### src/rtl/nibble_lane_pkg.sv
// Shared definitions for the nibble-lane link.
//   NIBBLE_W    : width of one lane transfer
//   nibble_t    : one lane transfer
//   word_width  : word width in bits for a given nibble count
package nibble_lane_pkg;
  localparam int NIBBLE_W = 4;

  typedef logic [NIBBLE_W-1:0] nibble_t;

  function automatic int word_width(input int n);
    return NIBBLE_W * n;
  endfunction
endpackage

### src/rtl/nibble_word_assembler_if.sv
// Handshake bundle for the nibble word assembler.
//   in_valid/in_ready/in_nibble/in_last : nibble stream from the link
//   out_valid/out_ready/out_word/out_partial/out_count : assembled words
// master = producer/consumer side, slave = assembler side.
interface nibble_word_assembler_if #(parameter int NIBBLES = 2);
  import nibble_lane_pkg::*;

  localparam int W     = word_width(NIBBLES);
  localparam int CNT_W = $clog2(NIBBLES + 1);

  logic             in_valid;
  logic             in_ready;
  nibble_t          in_nibble;
  logic             in_last;
  logic             out_valid;
  logic             out_ready;
  logic [W-1:0]     out_word;
  logic             out_partial;
  logic [CNT_W-1:0] out_count;

  modport master (
    output in_valid, in_nibble, in_last, out_ready,
    input  in_ready, out_valid, out_word, out_partial, out_count
  );

  modport slave (
    input  in_valid, in_nibble, in_last, out_ready,
    output in_ready, out_valid, out_word, out_partial, out_count
  );
endinterface

### src/rtl/nibble_fifo.sv
// Small synchronous FIFO holding assembled word entries.
//   push/wdata : write an entry (ignored when full unless popping)
//   pop        : drop the head entry (ignored when empty)
//   full/empty : occupancy flags
//   head       : entry at the read pointer (undefined while empty)
// Pointers carry one extra wrap bit so full and empty are distinguishable.
module nibble_fifo #(
  parameter int WIDTH = 8,
  parameter int DEPTH = 2
) (
  input  logic             clk,
  input  logic             rst_n,
  input  logic             push,
  input  logic             pop,
  input  logic [WIDTH-1:0] wdata,
  output logic             full,
  output logic             empty,
  output logic [WIDTH-1:0] head
);
  localparam int AW = $clog2(DEPTH);

  logic [AW:0]      wptr_q, rptr_q;
  logic [WIDTH-1:0] mem [DEPTH];
  logic             do_push, do_pop;

  assign empty   = (wptr_q == rptr_q);
  assign full    = (wptr_q[AW] != rptr_q[AW]) && (wptr_q[AW-1:0] == rptr_q[AW-1:0]);
  assign do_pop  = pop & ~empty;
  // A push into a full FIFO is fine when the head leaves on the same edge.
  assign do_push = push & (~full | do_pop);

  always_ff @(posedge clk or negedge rst_n) begin
    if (!rst_n) begin
      wptr_q <= '0;
      rptr_q <= '0;
    end else begin
      if (do_push) wptr_q <= wptr_q + (AW+1)'(1);
      if (do_pop)  rptr_q <= rptr_q + (AW+1)'(1);
    end
  end

  always_ff @(posedge clk) begin
    if (do_push) mem[wptr_q[AW-1:0]] <= wdata;
  end

  assign head = mem[rptr_q[AW-1:0]];
endmodule

### src/rtl/nibble_word_assembler.sv
// Rebuilds words from a 4-bit nibble stream, least-significant nibble first,
// and queues them in a small output FIFO.
//   clk, rst_n : clock, async active-low reset
//   bus        : nibble input and word output handshakes (slave side)
//   overflow   : sticky flag, set when a stalled producer changes its data
module nibble_word_assembler
  import nibble_lane_pkg::*;
#(
  parameter int NIBBLES = 2,
  parameter int DEPTH   = 2
) (
  input  logic                   clk,
  input  logic                   rst_n,
  nibble_word_assembler_if.slave bus,
  output logic                   overflow
);
  localparam int W     = word_width(NIBBLES);
  localparam int CNT_W = $clog2(NIBBLES + 1);
  localparam logic [CNT_W-1:0] LAST_IDX = CNT_W'(NIBBLES - 1);

  typedef struct packed {
    logic             partial;
    logic [CNT_W-1:0] count;
    logic [W-1:0]     word;
  } asm_entry_t;

  localparam int ENTRY_W = $bits(asm_entry_t);

  typedef enum logic {S_EMPTY, S_COLLECT} state_t;

  state_t           state_q, state_d;
  logic [CNT_W-1:0] idx_q, idx_d, cur_idx;
  logic [W-1:0]     acc_q, acc_d, merged;
  logic             rdy_en, rdy, full, empty, pop, push, in_xfer, close;
  logic             stall_q, prev_last_q;
  nibble_t          prev_nib_q;
  asm_entry_t       wr_entry, head;

  // Holds in_ready low until the first edge after reset release.
  always_ff @(posedge clk or negedge rst_n) begin
    if (!rst_n) rdy_en <= 1'b0;
    else        rdy_en <= 1'b1;
  end

  assign pop     = ~empty & bus.out_ready;
  assign rdy     = rdy_en & (~full | pop);
  assign in_xfer = bus.in_valid & rdy;
  assign cur_idx = (state_q == S_EMPTY) ? '0 : idx_q;
  assign close   = bus.in_last | (cur_idx == LAST_IDX);
  assign push    = in_xfer & close;

  always_comb begin
    merged = acc_q;
    for (int k = 0; k < NIBBLES; k++)
      if (cur_idx == CNT_W'(k)) merged[k*NIBBLE_W +: NIBBLE_W] = bus.in_nibble;
  end

  always_comb begin
    wr_entry.word    = merged;
    wr_entry.count   = cur_idx + CNT_W'(1);
    wr_entry.partial = (cur_idx != LAST_IDX);
  end

  always_comb begin
    state_d = state_q;
    idx_d   = idx_q;
    acc_d   = acc_q;
    if (in_xfer) begin
      if (close) begin
        state_d = S_EMPTY;
        idx_d   = '0;
        acc_d   = '0;
      end else begin
        state_d = S_COLLECT;
        idx_d   = cur_idx + CNT_W'(1);
        acc_d   = merged;
      end
    end
  end

  always_ff @(posedge clk or negedge rst_n) begin
    if (!rst_n) begin
      state_q <= S_EMPTY;
      idx_q   <= '0;
      acc_q   <= '0;
    end else begin
      state_q <= state_d;
      idx_q   <= idx_d;
      acc_q   <= acc_d;
    end
  end

  // Protocol watch: data must not move while a transfer is stalled.
  always_ff @(posedge clk or negedge rst_n) begin
    if (!rst_n) begin
      stall_q     <= 1'b0;
      prev_nib_q  <= '0;
      prev_last_q <= 1'b0;
      overflow    <= 1'b0;
    end else begin
      stall_q     <= bus.in_valid & ~rdy;
      prev_nib_q  <= bus.in_nibble;
      prev_last_q <= bus.in_last;
      if (bus.in_valid && !rdy && stall_q &&
          ((bus.in_nibble != prev_nib_q) || (bus.in_last != prev_last_q)))
        overflow <= 1'b1;
    end
  end

  nibble_fifo #(.WIDTH(ENTRY_W), .DEPTH(DEPTH)) u_fifo (
    .clk   (clk),
    .rst_n (rst_n),
    .push  (push),
    .pop   (pop),
    .wdata (wr_entry),
    .full  (full),
    .empty (empty),
    .head  (head)
  );

  assign bus.in_ready    = rdy;
  assign bus.out_valid   = ~empty;
  assign bus.out_word    = empty ? '0 : head.word;
  assign bus.out_count   = empty ? '0 : head.count;
  assign bus.out_partial = ~empty & head.partial;
endmodule

### src/flat_wrapper.sv
// flat-port wrapper written by rule: the top's interface ports become plain ports
module nibble_word_assembler_flat import nibble_lane_pkg::*;
#(
  parameter int NIBBLES = 2,
  parameter int DEPTH   = 2
)
  (clk, rst_n, overflow, bus_in_valid, bus_in_nibble, bus_in_last, bus_out_ready, bus_in_ready, bus_out_valid, bus_out_word, bus_out_partial, bus_out_count);
  nibble_word_assembler_if #(.NIBBLES(NIBBLES)) bus_i ();
  input  logic clk;
  input  logic rst_n;
  output logic overflow;
  input wire logic [$bits(bus_i.in_valid)-1:0] bus_in_valid;
  input wire logic [$bits(bus_i.in_nibble)-1:0] bus_in_nibble;
  input wire logic [$bits(bus_i.in_last)-1:0] bus_in_last;
  input wire logic [$bits(bus_i.out_ready)-1:0] bus_out_ready;
  output wire logic [$bits(bus_i.in_ready)-1:0] bus_in_ready;
  output wire logic [$bits(bus_i.out_valid)-1:0] bus_out_valid;
  output wire logic [$bits(bus_i.out_word)-1:0] bus_out_word;
  output wire logic [$bits(bus_i.out_partial)-1:0] bus_out_partial;
  output wire logic [$bits(bus_i.out_count)-1:0] bus_out_count;
  assign bus_i.in_valid = bus_in_valid;
  assign bus_i.in_nibble = bus_in_nibble;
  assign bus_i.in_last = bus_in_last;
  assign bus_i.out_ready = bus_out_ready;
  assign bus_in_ready = bus_i.in_ready;
  assign bus_out_valid = bus_i.out_valid;
  assign bus_out_word = bus_i.out_word;
  assign bus_out_partial = bus_i.out_partial;
  assign bus_out_count = bus_i.out_count;
  nibble_word_assembler #(.NIBBLES(NIBBLES), .DEPTH(DEPTH)) u_core (.clk(clk), .rst_n(rst_n), .bus(bus_i), .overflow(overflow));
endmodule
### config.mk
export PLATFORM = asap7
export DESIGN_NAME = nibble_word_assembler_flat
export DESIGN_NICKNAME = d
export VERILOG_FILES = /design/src/rtl/nibble_lane_pkg.sv /design/src/rtl/nibble_word_assembler_if.sv /design/src/rtl/nibble_fifo.sv /design/src/rtl/nibble_word_assembler.sv /design/src/flat_wrapper.sv
export SDC_FILE = /design/constraint.sdc
export NUM_CORES = 1
export LEC_CHECK = 0
export ABC_AREA = 1
export BUFFER_PORTS_ARGS = -buffer_cell BUFx2_ASAP7_75t_R
export CORE_MARGIN = 1
export CORE_UTILIZATION = 55
export CORNER = WC
export CTS_CLUSTER_DIAMETER = 5
export DETAILED_ROUTE_END_ITERATION = 6
export MAX_ROUTING_LAYER = M5
export PLACE_DENSITY = 0.84
export SYNTH_ARGS = -nofsm -noshare
export SYNTH_HDL_FRONTEND = slang
export SYNTH_SLANG_ARGS = --single-unit
### constraint.sdc
# times in ps, capacitances in fF
create_clock -name clk -period 1090 [get_ports clk]
set_input_delay 109 -clock clk [delete_from_list [all_inputs] [get_ports clk]]
set_output_delay 109 -clock clk [all_outputs]
set_load 3 [all_outputs]
==> results.sh, run 1 <==
export IMPL_worstSetupPathType="reg2out"
export IMPL_viasPerCell=5.88
export IMPL_r2r_cells=8
export IMPL_design_area_um2=41.3
export IMPL_cpMaxStageDelayCell="BUFx2"
export IMPL_crit_buf_inv=3
export IMPL_track_usage=0.0877
export IMPL_synth_commonest_cells="INVx1 (38), NOR2x1 (29), OAI21x1 (28)"
export IMPL_startpoint="u_core.u_fifo.rptr_q[0]"
export IMPL_cts_htree_levels=2
export IMPL_grt_pass1_wl_um=887
export IMPL_hold_buffers=0
export IMPL_status="complete, no violations"
export IMPL_n_antenna_cell=0
export IMPL_hold_viol=0
export IMPL_avgSynthCellArea_um2=0.144
export IMPL_cp_depth=7
export IMPL_ir_drop_mv=1.22
export IMPL_drtIter0Drc=47
export IMPL_clock_path_buffers=2
export IMPL_drive_above_1_share=0.272
export IMPL_worst_slew_pin_slew_ps=228
export IMPL_row_count=30
export IMPL_yosysTopAreaCell="DFFASRHQNx1"
export IMPL_die_h_um=10.2
export IMPL_clock_sinks=45
export IMPL_power_density_nw_per_um2=4620
export IMPL_reg2reg_setup_slack_ps=509
export IMPL_finalWirelength_um=515
export IMPL_cts_inserted_buffers=5
export IMPL_place_hpwl_um=388
export IMPL_vias=2128
export IMPL_io_pins=23
export IMPL_r2r_end="u_core.u_fifo.mem[1][6]"
export IMPL_cp_max_fo=26
export IMPL_yosysWarningCount=1
export IMPL_p_leak_uw=0.385
export IMPL_cts_clk_slew_worst_paths_ps=60
export IMPL_cpPeakStageDelay_ps=98
export IMPL_initial_utilization=0.562
export IMPL_port_buffers=22
export IMPL_syn_to_final_growth_pct=10.4
export IMPL_relSlewSlack=0.288
export IMPL_netlist_area_um2=37.4
export IMPL_critical_path_top_delay_family="buffers and inverters"
export IMPL_place_congestion=0.515
export IMPL_worstSetupEndpoint="bus_out_word[2]"
export IMPL_synth_area_leaders="DFFASRHQNx1 (23%), DFFHQNx1 (17%), NAND3x1 (9.4%)"
export IMPL_maxCapViolCount=0
export IMPL_synth_most_common_cell="INVx1"
export IMPL_die_area_um2=105
export IMPL_clk_latency_ps=82
export IMPL_reg2reg_from="u_core.u_fifo.rptr_q[0]"
export IMPL_grt_setup_unrepaired="false"
export IMPL_synth_seq_cells=45
export IMPL_post_cts_setup_buffer_count=0
export IMPL_grt_max_degree=30
export IMPL_grt_pass1_vias=2078
export IMPL_fmax_mhz=1510
export IMPL_min_period_ps=662
export IMPL_hold_path_class="in2reg"
export IMPL_cts_root_buffer="BUFx2"
export IMPL_synth_async_sr_flop_share=0.511
export IMPL_fin_tns_setup_ps=0
export IMPL_grt_overflow=0
export IMPL_ys_seq_area_frac=0.405
export IMPL_yosysUniqueCellTypes=25
export IMPL_fin_cells=362
export IMPL_synth_ff_type="DFFASRHQNx1"
export IMPL_path_cells="BUFx2, NOR2x1, OR2x2, AND2x2, INVx1, AND2x2, BUFx2"
export IMPL_cts_tree="built"
export IMPL_end_kind="primary output"
export IMPL_drcViolationCount=0
export IMPL_cts_repair_resize_count=0
export IMPL_cp_start_kind="register"
export IMPL_fin_worst_skew_ps=8.68
export IMPL_syn_inst=260
export IMPL_postRouteAntennaNets=0
export IMPL_dieWidth_um=10.2
export IMPL_post_route_period_util=0.607
export IMPL_slew_violations=0
export IMPL_layout_nets=310
export IMPL_synth_top_cell_area_share=0.233
export IMPL_wl_per_cell_um=1.42
export IMPL_setup_viol=0
export IMPL_dpl_instance_area_um2=40.6
export IMPL_critPathRequiredTime_ps=981
export IMPL_dp_cells=354
export IMPL_core_um2=66.5
export IMPL_final_core_util=0.621
export IMPL_dr_pass1_iters=4
export IMPL_critical_path_arrival_ps=553
export IMPL_power_total_uw=191
## where the power goes
part           leakage (µW)  internal [µW]  switching, µW  total [µW]
sequential            0.115           58.3           8.21        66.6
clock               0.00849           6.35           11.5        17.9
combinational         0.262           43.4           62.6         106
## metal layers
metal	share of wire	routed length (µm)	global-route usage	up-vias
M1	-	-	-	870
M2	0.38	196	0.144	1162
M3	0.53	271	0.141	78
M4	0.066	34	0.0224	18
M5	0.023	12	0.0196	0
M6	0	0	-	0
M7	0	0	-	-
## sequential cells by signal, indices dropped and copies added, names as in the netlist
register	count
u_core.u_fifo.rptr_q	2
u_core.stall_q	1
u_core.acc_q	8
u_core.prev_nib_q	4
u_core.overflow	1
u_core.u_fifo.wptr_q	2
u_core.rdy_en	1
u_core.state_q	1
u_core.u_fifo.mem	22
u_core.prev_last_q	1
u_core.idx_q	2
## area by class of cell
class                           count  area, µm²
Multi-Input combinational cell    162       19.2
Sequential cell                    45       15.1
Timing Repair Buffer               25       1.84
Tap cell                           60       1.75
Tie cell                           24       1.05
Fill cell                         337       25.2
Inverter                           38       1.68
Clock buffer                        8      0.627
## worst min-delay path by stage
stage,from,end,slack [ps],cells past startpoint
after floorplan,u_core.overflow,u_core.overflow,78,1
after global placement,u_core.overflow,u_core.overflow,81,1
after detailed placement,u_core.overflow,u_core.overflow,83,1
after CTS,bus_in_nibble[2],u_core.prev_nib_q[2],22,1
after global routing,bus_in_nibble[0],u_core.prev_nib_q[0],16,1
final,bus_in_nibble[2],u_core.prev_nib_q[2],24,1
## through the flow
step	worst slack, ps	hold slack [ps]
floorplan	638	77.6
global placement	520	81.2
detailed placement	516	82.9
CTS	423	21.7
global route	401	15.9
finish	428	24.0
## layout by cell type (no fill, tap or decap), drive strengths merged
master and instances:
INV 38, BUF 33, NOR2 30, OAI21 28
NAND2 26, TIEHI 24, DFFASRHQN 23, NAND3 22
DFFHQN 22, AO21 17, AND2 15, XNOR2 7
OAI22 5, AOI21 5, XOR2 3, OR2 1
OR3 1, NOR3 1, OR4 1
## cells by family after synthesis
| logic type | share of synthesized area |
|---|---|
| AO/OA/AOI/OAI | 0.162 |
| XOR/XNOR | 0.0429 |
| buffers and inverters | 0.0804 |
| flip-flops | 0.405 |
| other | 0.00117 |
| AND/OR/NAND/NOR | 0.308 |
## worst reg2reg max path: stages, from the launching register on
cell	delay, ps
DFFASRHQNx1	92
BUFx2	98
AND2x2	60
OAI21x1	17
OAI21x1	46
NOR2x2	66
NAND2x2	105
OAI21x1	50
NAND2x2	27
Note: power is estimated with default switching activity, not from simulation.
==> run 2, diff against run 1 <==
Settings changed: CORE_UTILIZATION 55 to 54, PLACE_DENSITY 0.84 to 0.86.
Clock period 1090 ps to 559 ps, I/O delays scaled along.
==> run 2 against run 1 <==
Count of clock-buffer cells in the layout decreased by 1. Setup slack lost 390 ps. Via count rose by 0.23%. Combinational power up 96%. Cell count rose by 4.1%. Sequential power grew 97%. Clock power rose to 2.9 times the previous value. Highest routed layer unchanged. Routed wire length up 3.9%. Critical endpoint is now bus_out_word[5]. Critical path depth fell by 2. Register-to-register slack got worse by 450 ps. Global-route usage is 0.20 points lower.
==> results.sh, run 2 (synthesis results as in run 1) <==
export IMPL_drtIter0Drc=53
export IMPL_maxCapViolCount=0
export IMPL_cts_tree="built"
export IMPL_p_leak_uw=0.412
export IMPL_wl_per_cell_um=1.42
export IMPL_n_antenna_cell=0
export IMPL_m3_length_um=288
export IMPL_clock_sinks=45
export IMPL_syn_to_final_growth_pct=14.5
export IMPL_path_cells="BUFx2, NOR2x1, AO21x1, AND2x2, BUFx2"
export IMPL_fin_worst_skew_ps=10.4
export IMPL_drive_above_1_share=0.309
export IMPL_grt_pass1_wl_um=930
export IMPL_postRouteAntennaNets=0
export IMPL_fmax_mhz=1910
export IMPL_min_period_ps=523
export IMPL_place_congestion=0.537
export IMPL_ir_drop_mv=2.67
export IMPL_final_core_util=0.639
export IMPL_worst_slew_pin_slew_ps=232
export IMPL_crit_top_cell="BUFx2"
export IMPL_grt_pass1_vias=2122
export IMPL_power_total_uw=390
export IMPL_critPathRequiredTime_ps=503
export IMPL_dr_wl_m4_um=38
export IMPL_worstSetupPathType="reg2out"
export IMPL_cts_inserted_buffers=5
export IMPL_vias=2133
export IMPL_cpPeakStageDelay_ps=128
export IMPL_die_area_um2=106
export IMPL_critical_path_top_delay_family="buffers and inverters"
export IMPL_dr_pass1_iters=3
export IMPL_io_pins=23
export IMPL_final_common_cell="BUFx2"
export IMPL_setup_ws_ps=36.3
export IMPL_multi_input_area_um2=19.2
export IMPL_r2r_cells=3
export IMPL_initial_utilization=0.558
export IMPL_core_um2=66.9
export IMPL_grt_max_degree=25
export IMPL_cpMaxStageDelayCell="DFFASRHQNx1"
export IMPL_layout_nets=325
export IMPL_cp_max_fo=22
export IMPL_drt_m2_wl_um=195
export IMPL_clk_latency_ps=85
export IMPL_fill_cells=336
export IMPL_grt_overflow=0
export IMPL_status="complete, no violations"
export IMPL_crit_buf_inv=2
export IMPL_clock_path_buffers=2
export IMPL_viasPerCell=5.66
export IMPL_cts_clk_slew_worst_paths_ps=68
export IMPL_place_hpwl_um=387
export IMPL_most_common_layout_cells="BUFx2 (44), INVx1 (36), NOR2x1 (29)"
export IMPL_cp_depth=5
export IMPL_port_buffers=22
export IMPL_post_route_period_util=0.935
export IMPL_hold_viol=0
export IMPL_track_usage=0.0857
export IMPL_die_h_um=10.3
export IMPL_slew_violations=0
export IMPL_row_count=30
export IMPL_dp_slack_ps=65.7
export IMPL_cp_start_kind="register"
export IMPL_end_kind="primary output"
export IMPL_largest_reg_flops=22
export IMPL_dpl_instance_area_um2=40.8
export IMPL_finalWirelength_um=535
export IMPL_drcViolationCount=0
export IMPL_dieWidth_um=10.3
export IMPL_design_area_um2=42.8
export IMPL_cts_root_buffer="BUFx2"
export IMPL_cts_htree_levels=2
export IMPL_seq_area_um2=15.1
export IMPL_grt_setup_unrepaired="false"
export IMPL_setup_viol=0
export IMPL_fin_tns_setup_ps=0
export IMPL_power_density_nw_per_um2=9120
export IMPL_relSlewSlack=0.276
export IMPL_critical_path_arrival_ps=467
export IMPL_hold_path_class="in2async"
[run 2: cell types whose count changed in the layout (fill, tap and decap cells not counted), sizes merged]
cell,delta
INV,+1
BUF,+14
[run 2: final timing paths]
check	from	slack, ps	end
worst max-delay path	u_core.u_fifo.rptr_q[0]	36	bus_out_word[5]
worst min-delay path	rst_n	2	u_core.u_fifo.rptr_q[0]
worst max register to register	u_core.u_fifo.wptr_q[0]	60	u_core.u_fifo.wptr_q[0]
worst min register to register	u_core.overflow	81	u_core.overflow
max in group asynchronous	rst_n	507	u_core.acc_q[1]
min in group clk	bus_in_valid	24	u_core.stall_q
[run 2: per-stage QoR]
stage	instances	hold WS, ps
after floorplan	283	27.7
after global placement	356	72.4
after detailed placement	356	72.8
after CTS	376	2.77
after global routing	377	0.709
final	377	2.44
[run 2: cell type report]
type / instances / area share
repair buffers: 40 / 0.0685
clock buffers: 7 / 0.0228
multi-input cells: 162 / 0.448
clock inverters: 1 / 0.00170
well taps: 60 / 0.0409
flip-flops and latches: 45 / 0.354
inverters: 38 / 0.0395
tie cells: 24 / 0.0245
[run 2: layer usage]
metal	global-route usage	part of all wire	up-vias
M3	0.139	0.54	78
M2	0.139	0.36	1140
M6	-	0	0
M5	0.0191	0.024	0
M7	-	0	-
M1	-	-	900
M4	0.0217	0.071	15
[run 2: report_power, final]
group	switching [µW]	internal (µW)	leakage, µW
logic	121	86.5	0.277
clock network	24.6	26.6	0.0190
registers	17.1	114	0.115
[run 2: what timing repair did]
item / in CTS / in global routing
setup buffers: 0 / 1
setup endpoints to repair: 0 / 11
gates resized for setup: 0 / 1
endpoints found under the hold margin: 29 / 0
hold buffers: 12 / 0
==> run 3, diff against run 2 <==
Settings changed: PLACE_DENSITY 0.86 to 0.78.
==> run 3 against run 2 <==
Total power is 0.62% lower. Cell count did not move. Sequential share of layout area is the same. Highest routed layer unchanged.
==> results.sh, run 3 (synthesis results as in run 1) <==
export IMPL_cts_inserted_buffers=5
export IMPL_grt_max_degree=25
export IMPL_r2r_end="u_core.u_fifo.mem[1][5]"
export IMPL_io_pins=23
export IMPL_cts_repair_resize_count=0
export IMPL_worst_slew_pin_slew_ps=225
export IMPL_timing_hold_ws_ps=4.21
export IMPL_row_count=30
export IMPL_die_area_um2=106
export IMPL_clock_sinks=45
export IMPL_slew_violations=0
export IMPL_min_period_ps=525
export IMPL_largest_reg_flops=22
export IMPL_p_leak_uw=0.413
export IMPL_drtIter0Drc=42
export IMPL_cp_start_kind="register"
export IMPL_dieWidth_um=10.3
export IMPL_end_kind="primary output"
export IMPL_drcViolationCount=0
export IMPL_fill_cells=356
export IMPL_relSlewSlack=0.296
export IMPL_fin_tns_setup_ps=0
export IMPL_dp_cells=357
export IMPL_cp_max_fo=12
export IMPL_maxCapViolCount=0
export IMPL_dp_slack_ps=96.9
export IMPL_vias=2171
export IMPL_cts_tree="built"
export IMPL_cts_root_buffer="BUFx2"
export IMPL_fin_worst_skew_ps=9.82
export IMPL_drive_above_1_share=0.306
export IMPL_port_buffers=22
export IMPL_r2r_cells=7
export IMPL_dr_pass1_iters=2
export IMPL_layout_nets=325
export IMPL_hold_viol=0
export IMPL_syn_to_final_growth_pct=14.5
export IMPL_fin_cells=377
export IMPL_viasPerCell=5.76
export IMPL_grt_pass1_vias=2065
export IMPL_grt_pass1_wl_um=901
export IMPL_initial_utilization=0.558
export IMPL_post_route_period_util=0.939
export IMPL_die_h_um=10.3
export IMPL_setup_ws_ps=34.3
export IMPL_ir_drop_mv=1.97
export IMPL_hold_path_class="in2async"
export IMPL_grt_overflow=0
export IMPL_power_density_nw_per_um2=9060
export IMPL_status="complete, no violations"
export IMPL_reg2reg_from="u_core.state_q"
export IMPL_fmax_mhz=1910
export IMPL_final_common_cell="BUFx2"
export IMPL_hold_buffers=12
export IMPL_track_usage=0.0829
export IMPL_critical_path_arrival_ps=469
export IMPL_finalWirelength_um=515
export IMPL_clk_latency_ps=84
export IMPL_clock_path_buffers=2
export IMPL_place_hpwl_um=383
export IMPL_core_um2=66.9
export IMPL_reg2reg_setup_slack_ps=84
export IMPL_cts_htree_levels=2
export IMPL_post_cts_setup_buffer_count=0
export IMPL_worstSetupPathType="reg2out"
export IMPL_n_antenna_cell=0
export IMPL_grt_setup_unrepaired="false"
export IMPL_most_common_layout_cells="BUFx2 (43), INVx1 (37), NOR2x1 (29)"
export IMPL_postRouteAntennaNets=0
export IMPL_wl_per_cell_um=1.37
export IMPL_final_core_util=0.639
export IMPL_setup_viol=0
export IMPL_cts_clk_slew_worst_paths_ps=68
export IMPL_critPathRequiredTime_ps=503
export IMPL_place_congestion=0.529
==> run 3: changes by cell type in the layout (fill, tap and decap cells not counted) <==
cell    delta
BUFx2      -1
BUFx3      -1
INVx2      -1
BUFx5      +2
BUFx4f     +1
BUFx8      -1
INVx1      +1
==> run 3: final cells by class <==
cell class                 count  area [µm²]  share of cell area
sequential                    45        15.1               0.354
tap                           60        1.75              0.0409
inverter                      38        1.68              0.0392
clock inverter                 1      0.0729             0.00170
clock buffer                   7       0.919              0.0215
timing repair buffer          40        3.00              0.0702
tie                           24        1.05              0.0245
multi-input combinational    162        19.2               0.448
==> run 3: worst max-delay path by stage <==
stage	cells after the start	to	from	slack, ps
floorplan	8	u_core.u_fifo.mem[0][6]	u_core.state_q	127
global placement	7	u_core.u_fifo.mem[1][2]	u_core.state_q	107
detailed placement	7	u_core.u_fifo.mem[1][5]	u_core.state_q	97
CTS	6	bus_out_word[4]	u_core.u_fifo.wptr_q[0]	27
global route	6	bus_out_word[3]	u_core.u_fifo.wptr_q[0]	5
finish	6	bus_out_word[2]	u_core.u_fifo.wptr_q[0]	34
==> run 3: metrics by stage <==
stage | total power (µW) | instance area (µm²)
after global routing | 404 | 42.8
final | 388 | 42.8
after floorplan | 317 | 38.4
after CTS | 391 | 42.8
after global placement | 340 | 40.9
after detailed placement | 343 | 40.9
==> run 3: where the power goes <==
group | switching (µW) | internal (µW)
Clock | 24.5 | 24.4
Sequential | 16.8 | 114
Combinational | 121 | 87.3
==> run 3: worst max-delay path, cell delays in order (launching register included) <==
cell,delay [ps]
DFFASRHQNx1,126
AND2x2,48
OR2x2,37
AND2x2,29
INVx1,57
AND2x2,52
BUFx2,35
==> run 3: layer usage <==
layer | up-vias | wire (µm) | GRT usage | part of all wire
M1 | 900 | - | - | -
M2 | 1185 | 222 | 0.147 | 0.43
M3 | 72 | 255 | 0.128 | 0.50
M4 | 14 | 26 | 0.0180 | 0.050
M5 | 0 | 11 | 0.0167 | 0.021
M6 | 0 | 0 | - | 0
M7 | - | 0 | - | 0
